File: config.mk
export PLATFORM = asap7
export DESIGN_NAME = pipe_hazard_ctrl
export DESIGN_NICKNAME = d
export VERILOG_FILES = /design/src/rtl/hazard_pkg.sv /design/src/rtl/hazard_wdog.sv /design/src/rtl/pipe_hazard_ctrl.sv
export SDC_FILE = /design/constraint.sdc
export NUM_CORES = 1
export LEC_CHECK = 0
export BUFFER_PORTS_ARGS = -buffer_cell BUFx2_ASAP7_75t_R
export CORE_ASPECT_RATIO = 0.7
export CORE_MARGIN = 1
export CORE_UTILIZATION = 46
export CORNER = TC
export DETAILED_ROUTE_END_ITERATION = 10
export PLACE_DENSITY_LB_ADDON = 0.25
export SETUP_SLACK_MARGIN = 15.0
export SYNTH_ARGS = -nofsm -noshare
export SYNTH_HDL_FRONTEND = slang
export SYNTH_SLANG_ARGS = --single-unit
File: constraint.sdc
# times in ps, capacitances in fF
create_clock -name clk -period 270 [get_ports clk]
set_input_delay 27 -clock clk [delete_from_list [all_inputs] [get_ports clk]]
set_output_delay 27 -clock clk [all_outputs]
set_load 1 [all_outputs]
File: src/rtl/hazard_pkg.sv
// rtl/hazard_pkg.sv - shared types and constants for the pipeline hazard controller
package hazard_pkg;

  typedef enum logic [1:0] {
    RUN     = 2'd0,
    IWAIT   = 2'd1,
    DISCARD = 2'd2,
    DWAIT   = 2'd3
  } state_e;

  localparam logic [4:0] REG_ZERO = 5'd0;

  // Any state other than RUN means the pipeline is waiting on memory.
  function automatic logic is_wait_state(input state_e s);
    return s != RUN;
  endfunction

endpackage

File: src/rtl/hazard_wdog.sv
// rtl/hazard_wdog.sv - consecutive memory-wait counter with sticky timeout flag
module hazard_wdog #(
  parameter int WAIT_LIMIT = 255
) (
  input  logic clk,
  input  logic rstn,
  input  logic wait_i,
  output logic timeout_o
);

  localparam int            CW    = (WAIT_LIMIT < 1) ? 1 : $clog2(WAIT_LIMIT + 1);
  localparam logic [CW-1:0] LIMIT = CW'(WAIT_LIMIT);

  logic [CW-1:0] cnt_q, cnt_d;
  logic          timeout_q, timeout_d;

  // Counter saturates at the limit; the flag stays set until reset.
  always_comb begin
    cnt_d = '0;
    if (wait_i) begin
      cnt_d = (cnt_q == LIMIT) ? cnt_q : cnt_q + CW'(1);
    end
    timeout_d = timeout_q | (wait_i && (cnt_d == LIMIT));
  end

  always_ff @(posedge clk or negedge rstn) begin
    if (!rstn) begin
      cnt_q     <= '0;
      timeout_q <= 1'b0;
    end else begin
      cnt_q     <= cnt_d;
      timeout_q <= timeout_d;
    end
  end

  assign timeout_o = timeout_q;

endmodule

File: src/rtl/pipe_hazard_ctrl.sv
// rtl/pipe_hazard_ctrl.sv - stall/flush scheduler for the 5-stage pipeline
// Optional performance counters are enabled by defining HAZARD_PERF_EN.
module pipe_hazard_ctrl
  import hazard_pkg::*;
#(
  parameter int WAIT_LIMIT = 255,
  parameter int CNT_W      = 32
) (
  input  logic             clk,
  input  logic             rstn,
  input  logic             br_flush,
  input  logic             imem_ready,
  input  logic             dmem_req,
  input  logic             dmem_ready,
  input  logic             ex_mem_read,
  input  logic [4:0]       ex_rd,
  input  logic [4:0]       id_rs1,
  input  logic [4:0]       id_rs2,
  input  logic             id_use_rs1,
  input  logic             id_use_rs2,
  output logic             stall_if,
  output logic             stall_id,
  output logic             stall_ex,
  output logic             stall_mem,
  output logic             kill_id,
  output logic             kill_ex,
  output logic             mem_timeout,
`ifdef HAZARD_PERF_EN
  output logic [CNT_W-1:0] perf_stall_cyc,
  output logic [CNT_W-1:0] perf_flush_cnt,
  output logic [CNT_W-1:0] perf_lu_cnt,
`endif
  output logic [1:0]       state_o
);

  if (WAIT_LIMIT < 1 || CNT_W < 1) begin : g_param_chk
    $error("pipe_hazard_ctrl: WAIT_LIMIT and CNT_W must be >= 1");
  end

  state_e state_q, state_d;
  state_e ret_q, ret_d;
  state_e eff_state;

  logic freeze, load_use, rs1_hit, rs2_hit;
  logic stall_if_c, stall_id_c, stall_ex_c, stall_mem_c, kill_id_c, kill_ex_c;

  assign freeze   = dmem_req & ~dmem_ready;
  assign rs1_hit  = id_use_rs1 && (id_rs1 == ex_rd);
  assign rs2_hit  = id_use_rs2 && (id_rs2 == ex_rd);
  assign load_use = ex_mem_read && (ex_rd != REG_ZERO) && (rs1_hit || rs2_hit);

  // When a freeze ends, the cycle behaves as the saved pre-freeze state.
  assign eff_state = (state_q == DWAIT) ? ret_q : state_q;

  always_comb begin
    stall_if_c  = 1'b0;
    stall_id_c  = 1'b0;
    stall_ex_c  = 1'b0;
    stall_mem_c = 1'b0;
    kill_id_c   = 1'b0;
    kill_ex_c   = 1'b0;
    state_d     = state_q;
    ret_d       = ret_q;

    if (freeze) begin
      stall_if_c  = 1'b1;
      stall_id_c  = 1'b1;
      stall_ex_c  = 1'b1;
      stall_mem_c = 1'b1;
      state_d     = DWAIT;
      if (state_q != DWAIT) begin
        ret_d = state_q;
      end
    end else if (br_flush) begin
      kill_id_c = 1'b1;
      kill_ex_c = 1'b1;
      state_d   = (eff_state == IWAIT && !imem_ready) ? DISCARD : RUN;
    end else if (load_use) begin
      // IF/ID is held, so no kill_id even when a fetch is still pending.
      stall_if_c = 1'b1;
      stall_id_c = 1'b1;
      kill_ex_c  = 1'b1;
      state_d    = eff_state;
    end else begin
      case (eff_state)
        DISCARD: begin
          stall_if_c = 1'b1;
          kill_id_c  = 1'b1;
          state_d    = imem_ready ? RUN : DISCARD;
        end
        default: begin
          if (!imem_ready) begin
            stall_if_c = 1'b1;
            kill_id_c  = 1'b1;
            state_d    = IWAIT;
          end else begin
            state_d = RUN;
          end
        end
      endcase
    end
  end

  always_ff @(posedge clk or negedge rstn) begin
    if (!rstn) begin
      state_q <= RUN;
      ret_q   <= RUN;
    end else begin
      state_q <= state_d;
      ret_q   <= ret_d;
    end
  end

  assign stall_if  = rstn & stall_if_c;
  assign stall_id  = rstn & stall_id_c;
  assign stall_ex  = rstn & stall_ex_c;
  assign stall_mem = rstn & stall_mem_c;
  assign kill_id   = rstn & kill_id_c;
  assign kill_ex   = rstn & kill_ex_c;
  assign state_o   = state_q;

  hazard_wdog #(
    .WAIT_LIMIT(WAIT_LIMIT)
  ) u_wdog (
    .clk       (clk),
    .rstn      (rstn),
    .wait_i    (is_wait_state(state_q)),
    .timeout_o (mem_timeout)
  );

`ifdef HAZARD_PERF_EN
  logic [CNT_W-1:0] stall_cyc_q, flush_cnt_q, lu_cnt_q;
  logic             flush_ev, lu_ev;

  assign flush_ev = br_flush & ~freeze;
  assign lu_ev    = load_use & ~freeze & ~br_flush;

  always_ff @(posedge clk or negedge rstn) begin
    if (!rstn) begin
      stall_cyc_q <= '0;
      flush_cnt_q <= '0;
      lu_cnt_q    <= '0;
    end else begin
      if (stall_if && !(&stall_cyc_q)) stall_cyc_q <= stall_cyc_q + CNT_W'(1);
      if (flush_ev && !(&flush_cnt_q)) flush_cnt_q <= flush_cnt_q + CNT_W'(1);
      if (lu_ev && !(&lu_cnt_q))       lu_cnt_q    <= lu_cnt_q + CNT_W'(1);
    end
  end

  assign perf_stall_cyc = stall_cyc_q;
  assign perf_flush_cnt = flush_cnt_q;
  assign perf_lu_cnt    = lu_cnt_q;
`endif

endmodule
Word-level counts from Yosys, hierarchy flattened. Cells that the tools add are included. Widths: inputs -> output; s select.

Add/subtract/negate cells: 1. Equality and inequality tests: 8. Mux-type cells: 24. Bitwise logic cells: 8. Reductions and logical operators: 11.

Operators with widths (number): $eq 8x8->1 const B (2); $mux 8 (2); $mux 1 (15); $mux 2 (7); $eq 5x5->1 (2); $add 8x1->8 const B (1); $and 1x1->1 (6); $logic_and 1x1->1 (6); $reduce_bool 5->1 (1); $eq 2x2->1 const B (2); $eq 2x1->1 const B (1); $ne 2x2->1 const B (1); $reduce_and 2->1 (1); $reduce_bool 2->1 (1); $logic_not 1->1 (1); $logic_or 1x1->1 (1); $not 1->1 (1); $or 1x1->1 (1).

Flip-flop bits (word level): 13. Input port bits: 24. Output and inout port bits: 9.

Longest topological paths before layout. Gate-level depths: netlist of run 1.

Word-level depth: 8. Gate-level depth with buffers: 5. Depth with buffers taken out: 5.

Hierarchy. From an unflattened synthesis of run 1, not the netlist that was laid out.

Cells, all modules: 105. Area total of the unflattened synthesis: 14.070 µm².

Modules (own cells, without submodules): pipe_hazard_ctrl (times used 1, cells an instance 58, area an instance 7.290 µm², seq. area each 1.516 µm²); hazard_wdog (times used 1, cells an instance 47, area an instance 6.780 µm², seq. area each 3.412 µm²).

Worst setup path after synthesis of run 1. No wires, ideal clock.

Path kind: register -> register. Start point: register u_wdog.cnt_q[0]. End point: register u_wdog.timeout_q, in the netlist u_wdog.timeout_o. Setup time: 18.7 ps. Arrival: 245.5 ps. Required time: 251.3 ps. Setup slack: 5.8 ps. Cell stages (with the launch flop): 6. Buffers on the path: 0. Cells stage by stage: DFFASRHQNx1 -> OR4x2 -> OR3x2 -> NOR3x2 -> OA211x2 -> AO21x2.

Cells in the longest elaborated chain, start to end: 6.

Ends and longest elaborated chain: from (decl) (RTL line hazard_wdog.sv:14) `logic [CW-1:0] cnt_q, cnt_d;`; from (signal assigned) (RTL line hazard_wdog.sv:31) `cnt_q <= cnt_d;`; $add 8x1->8 or $eq 8x8->1 (tied branches) (RTL line hazard_wdog.sv:21) `cnt_d = (cnt_q == LIMIT) ? cnt_q : cnt_q + CW'(1);`; $mux 8 (*) (RTL line hazard_wdog.sv:21); $mux 8 (*) (RTL line hazard_wdog.sv:20) `if (wait_i) begin`; $eq 8x8->1 (*) (RTL line hazard_wdog.sv:23) `timeout_d = timeout_q | (wait_i && (cnt_d == LIMIT));`; $logic_and 1x1->1 (*) (RTL line hazard_wdog.sv:23); $or 1x1->1 (*) (RTL line hazard_wdog.sv:23); via u_wdog.timeout_d (RTL line hazard_wdog.sv:15) `logic timeout_q, timeout_d;`; to (signal assigned) (RTL line hazard_wdog.sv:32) `timeout_q <= timeout_d;`; to (decl) (RTL line hazard_wdog.sv:15).

Mark *: on every way through the listed nets, which the timed path passes. The rest lies on a longest branch. A chain may end at the register's enable or synchronous reset.

Worst setup path after layout of run 1.
Start point: register state_q[0], in the netlist state_o[0]. End point: output port stall_if.

Cells in the longest elaborated chain, start to end: 8.

Ends and longest elaborated chain: from (decl) (RTL line pipe_hazard_ctrl.sv:40) `state_e state_q, state_d;`; from (signal assigned) (RTL line pipe_hazard_ctrl.sv:109) `state_q <= state_d;`; $eq 2x2->1 (RTL line pipe_hazard_ctrl.sv:53) `assign eff_state = (state_q == DWAIT) ? ret_q : state_q;`; $mux 2 (*) (RTL line pipe_hazard_ctrl.sv:53); $eq 2x2->1 (*) (RTL line pipe_hazard_ctrl.sv:85) `case (eff_state)`; $mux 1 (*) (RTL line pipe_hazard_ctrl.sv:85); $mux 1 (*) (RTL line pipe_hazard_ctrl.sv:78) `end else if (load_use) begin`; $mux 1 (*) (RTL line pipe_hazard_ctrl.sv:74) `end else if (br_flush) begin`; $mux 1 (*) (RTL line pipe_hazard_ctrl.sv:65) `if (freeze) begin`; $and 1x1->1 (*) (RTL line pipe_hazard_ctrl.sv:114) `assign stall_if = rstn & stall_if_c;`; to (decl) (RTL line pipe_hazard_ctrl.sv:21) `output logic stall_if,`.

Every way passes the cells marked *; elsewhere a longest branch is shown, timed or not.

==> results of run 1 <==
[cells in the final DEF (no fill, tap or decap), drive strengths merged]
cell | netlist | final
AOI221 | 1 | 1
BUF | 1 | 53
OAI22 | 1 | 1
OR4 | 3 | 3
OR3 | 3 | 3
AND3 | 4 | 4
AND4 | 3 | 3
NAND2 | 6 | 6
AO221 | 2 | 2
INV | 9 | 9
TIEHI | 1 | 13
AO21 | 4 | 4
AND2 | 4 | 4
OR2 | 1 | 1
AO32 | 1 | 1
NOR3 | 1 | 1
OA211 | 3 | 3
XOR2 | 2 | 2
DFFASRHQN | 13 | 13
OAI21 | 3 | 3
NOR2 | 3 | 3
XNOR2 | 11 | 11
OA21 | 11 | 11
AOI21 | 2 | 2
AOI22 | 1 | 1
[sequential cells by signal, summed over array words and instances (netlist names)]
register and count:
u_wdog.cnt_q 8, ret_q 2, state_o 2, u_wdog.timeout_o 1
[power groups by stage]
| stage | registers, mW | clock network, mW | logic (mW) |
|---|---|---|---|
| after floorplan | 0.0609 | 0 | 0.0388 |
| after global placement | 0.0572 | 0 | 0.0647 |
| after detailed placement | 0.0577 | 0 | 0.0658 |
| after CTS | 0.0546 | 0.0324 | 0.0754 |
| after global routing | 0.0551 | 0.0349 | 0.0871 |
| final | 0.0547 | 0.0326 | 0.0838 |
[repair_timing]
action                                  in CTS  in global routing
resized for setup                            1                  3
pin swaps                                    2                  8
setup buffers                                4                  8
endpoints found under the setup margin       3                  3
[critical path: stages (launching register included)]
cell	delay (ps)
DFFASRHQNx1	72
AO21x2	39
AO221x1	32
OA21x2	24
BUFx3	18
[cell type report]
cell class	count	area share, %
Timing Repair Buffer	49	20.0
Clock buffer	4	1.52
Tie cell	13	2.96
Multi-Input combinational cell	70	42.9
Tap cell	32	4.86
Inverter	9	2.12
Sequential cell	13	25.6
[worst min path at each step]
stage	startpoint	end	slack, ps	depth (start not counted)
6_report	rstn	u_wdog.cnt_q[0]	3	2
5_1_grt	rstn	u_wdog.cnt_q[0]	3	2
4_1_cts	rstn	u_wdog.timeout_o	4	2
3_5_place_dp	rstn	u_wdog.timeout_o	53	2
3_3_place_gp	rstn	u_wdog.timeout_o	52	2
2_1_floorplan	rstn	ret_q[0]	6	0
[cell families after synthesis]
group,after synthesis,synth area share (%)
AOI/OAI and AO/OA,29,24.4
and+or+nand+nor,28,20.3
xor gates and xnor gates,13,15.3
DFF,13,36.2
buffers and inverters,10,3.43
other,1,0.321
[metal layers]
layer	vias up	global-route usage, %	share of wire [%]
M1	447	-	-
M2	602	13.1	32
M3	72	13.4	49
M6	0	0	0
M5	0	3.72	5.8
M7	-	0	0
M4	18	4.31	13
[stage by stage]
stage                     instance area (µm²)  instances
after floorplan                          14.1        106
after global placement                   17.8        174
after detailed placement                 17.8        174
after CTS                                18.4        182
after global routing                     19.2        190
final                                    19.2        190
==> impl_metrics.yaml, run 1 <==
timing:
  drv_slew: 0
  max_slew_margin_pct: 79.4
  hold-worst-slack_ps: 3.39
  max_freq_mhz: 3950
  tns_ps: 0
  rsz0062_at_grt: "true"
  worstMarginPinSlew_ps: 66.0
  fin_skew_ps: 3.16
  post-route-period-util_pct: 93.7
  finalSetupViolCount: 0
  setup_slack_ps: 17.1
  fin_crit_ps: 253
  hold_viol: 0
yosys:
  yosysMostFrequentCell: "DFFASRHQNx1"
  syn_avg_cell_area_um2: 0.145
  synth_common_cells: "13 x DFFASRHQNx1, 11 x OA21x2, 11 x XNOR2x2"
  synth_area_leaders: "DFFASRHQNx1 36%, XNOR2x2 13%, OA21x2 8.2%"
  yosysUniqueCellTypes: 28
  yosysTopAreaCell: "DFFASRHQNx1"
  synth-seq-area-share_pct: 36.2
  synthArstFlopShare_pct: 100
  yosysWarnings: 1
  synth_top_flop_cell: "DFFASRHQNx1"
  synth_top_area_share_pct: 36.2
  synth_area_um2: 13.6
  synthCells: 94
  ys_seq_elements: 13
global_routing:
  grt_pass1_wl_um: 468
  grt_usage_pct: 6.96
  grt-ovfl-total: 0
  first_global_vias: 1110
  grt_max_degree: 16
worst_setup_path:
  crit_arrival_ps: 226
  critPathRequiredTime_ps: 243
  crit_path_end_kind: "primary output"
  worstSetupPathType: "flip-flop to primary output"
  reg2reg_slack_ps: 20
  reg2reg_to: "u_wdog.timeout_o"
  cp_max_fo: 4
  endpoint: "stall_if"
  startpoint: "state_o[0]"
  rr_startpoint: "u_wdog.cnt_q[1]"
  worstSetupStartpointType: "flip-flop"
  r2r_cells: 6
pwr:
  p_sw_mw: 0.0580
  p_comb_share_pct: 49.0
  clkPwrFrac_pct: 19.0
  fin_total_pwr_mw: 0.171
  power_frac_seq_pct: 32.0
  p_int_mw: 0.113
  leakagePower_nw: 14.8
  power_density_mw_per_mm2: 8900
  switching_share_pct: 33.9
  vdd_drop_max_mv: 2.52
die:
  die_w_um: 8.50
  design.core.area_um2: 27.8
  initial_core_util_pct: 49.1
  rows: 16
  die_area_um2: 55.7
  ioPinCount: 33
  die_h_um: 6.55
route:
  wl_m3_um: 150
  wl_m2_um: 99
  drt.antenna.violating_nets: 0
  vias_per_cell: 5.99
  routed_wl_um: 308
  wl_per_cell_um: 1.62
  drc: 0
  m4_length_um: 40
  drtPass1Iterations: 3
  vias: 1139
  drt_iter0_drc: 10
place:
  dp_slack_ps: 15.5
  dp_hpwl_um: 233
  io_buffer_count: 32
  globalplace.congestion: 0.511
clock_tree:
  clockBufferDepth: 2
  clk_latency_ps: 42
  cts_hold_buf: 0
  cts.clk_slew.worst_paths_ps: 23
  ctsRootBufferMaster: "BUFx2"
  tritoncts.num_buffers: 3
  cts_max_level: 1
  clock-sinks: 13
  tritoncts: "built"
layout:
  drive_gt1_share_pct: 58.2
  fin_util_pct: 69.2
  nFillCells: 147
  diodes: 0
  multi_input_area_um2: 8.25
  nets: 183
  areaGrowthSynthToFinish_pct: 41.1
  seq_area_um2: 4.93
run:
  max_cap_violations: 0
min_path:
  hold_class: "input pin to async pin"
outcome:
  run_status: "finished, final reports clean"
(Power assumes the default switching activity.)
==> inputs of run 2 (changes only) <==
CORE_UTILIZATION = 40   (was 46)
==> run 2 against run 1 <==
Global-route usage fell by 1.4 points. Non-clock buffer count fell by 2. Cell count unchanged. Sequential power about the same. Cell area shrank 0.99%. Hold slack improved by 2.0 ps. Worst setup slack improved by 1.2 ps. Critical path depth increased by 2. Count of clock-buffer cells in the layout unchanged. Routed wire length is 12% lower. Critical path type unchanged. Critical endpoint is now kill_id.
==> impl_metrics.yaml, run 2 (synthesis gave the netlist of run 1 again) <==
outcome:
  run_status: "finished, final reports clean"
worst_setup_path:
  startpoint: "state_o[1]"
  worstSetupPathType: "flip-flop to primary output"
  crit_path_end_kind: "primary output"
  crit_arrival_ps: 225
  worstSetupStartpointType: "flip-flop"
  critPathRequiredTime_ps: 243
  rr_startpoint: "u_wdog.cnt_q[0]"
  cp_max_fo: 4
global_routing:
  first_global_vias: 1095
  grt-ovfl-total: 0
  grt_pass1_wl_um: 449
  grt_usage_pct: 5.61
  grt_max_degree: 19
route:
  drtPass1Iterations: 4
  wl_per_cell_um: 1.43
  drc: 0
  drt_iter0_drc: 15
  vias: 1092
  routed_wl_um: 272
  vias_per_cell: 5.75
  drt.antenna.violating_nets: 0
pwr:
  power_density_mw_per_mm2: 8660
  vdd_drop_max_mv: 2.39
  leakagePower_nw: 14.4
die:
  die_h_um: 6.88
  initial_core_util_pct: 42.9
  design.core.area_um2: 31.7
  ioPinCount: 33
  die_area_um2: 61.7
  rows: 17
  die_w_um: 8.97
layout:
  layout_common_cells: "35 x BUFx2, 16 x BUFx3, 13 x DFFASRHQNx1, 13 x TIEHIx1"
  nFillCells: 178
  seq_area_um2: 4.93
  instances_no_fill: 190
  regMostFlops: "u_wdog.cnt_q"
  diodes: 0
  drive_gt1_share_pct: 56.4
  multi_input_area_um2: 8.19
  nets: 181
  largest_reg_flops: 8
  final_common_cell: "BUFx2"
  areaGrowthSynthToFinish_pct: 39.7
clock_tree:
  tritoncts.num_buffers: 3
  cts.clk_slew.worst_paths_ps: 22
  ctsRootBufferMaster: "BUFx2"
  clk_latency_ps: 41
  clock-sinks: 13
  clockBufferDepth: 2
  tritoncts: "built"
  cts_max_level: 1
place:
  dp_hpwl_um: 222
  globalplace.congestion: 0.516
  dp.cells: 175
  io_buffer_count: 32
timing:
  rsz0062_at_grt: "true"
  tns_ps: 0
  drv_slew: 0
  hold_viol: 0
  worstMarginPinSlew_ps: 74.2
  post-route-period-util_pct: 93.2
  fin_crit_ps: 252
  finalSetupViolCount: 0
  max_slew_margin_pct: 76.8
  max_freq_mhz: 3970
  fin_skew_ps: 2.64
run:
  max_cap_violations: 0
min_path:
  hold_class: "input pin to async pin"
run 2: cell type report:
type	instances	area share (%)
clock buffers	4	1.53
inverters	9	2.07
multi-input cells	70	43.1
flip-flops and latches	13	25.9
well taps	34	5.21
tie cells	13	2.99
repair buffers	47	19.2
run 2: worst paths after layout:
| kind | end | slack [ps] | depth (start not counted) |
|---|---|---|---|
| min in group clk | state_o[0] | 18 | 4 |
| worst min register to register | ret_q[0] | 59 | 1 |
| max in group asynchronous | u_wdog.timeout_o | 244 | 2 |
| worst max-delay path | kill_id | 18 | 6 |
| worst max register to register | u_wdog.timeout_o | 20 | 6 |
| worst min-delay path | state_o[0] | 5 | 2 |
run 2: critical path: stages (launching register included):
cell and delay [ps]:
DFFASRHQNx1 63, INVx1 19, OA21x2 31, NAND2x1 13, AO21x1 23, OAI22x1 14, BUFx3 20
run 2: where the power goes:
group / internal [mW] / switching (mW)
combinational: 0.0452 / 0.0325
sequential: 0.0501 / 0.00468
clock: 0.0150 / 0.0172
total: 0.110 / 0.0544
run 2: per-layer routing:
layer  up-vias  track usage [%]  wire length (µm)
M1         442                -                 -
M2         570             11.9               102
M3          64             10.3               122
M4          16             3.13                29
M5           0             2.49                17
M6           0                0                 0
M7           -                0                 0
run 2: metrics by stage:
| step | utilization (%) | power (mW) | hold slack [ps] | setup slack (ps) | cell area [µm²] |
|---|---|---|---|---|---|
| global route | 60.0 | 0.171 | 6.92 | 10.8 | 19.0 |
| global placement | 55.9 | 0.121 | 38.5 | 13.8 | 17.7 |
| CTS | 59.1 | 0.164 | 4.27 | 15.7 | 18.7 |
| detailed placement | 55.9 | 0.123 | 38.5 | 8.58 | 17.7 |
| floorplan | - | 0.0996 | 5.84 | 6.80 | 14.1 |
| finish | 60.0 | 0.165 | 5.36 | 18.3 | 19.0 |
run 2: what timing repair did:
action / CTS / global route
cloned: 0 / 0
hold buffers: 1 / 0
setup buffers: 7 / 3
pin swaps: 3 / 7
gates resized for setup: 1 / 2
endpoints found under the hold margin: 13 / 0
setup endpoints to repair: 3 / 3
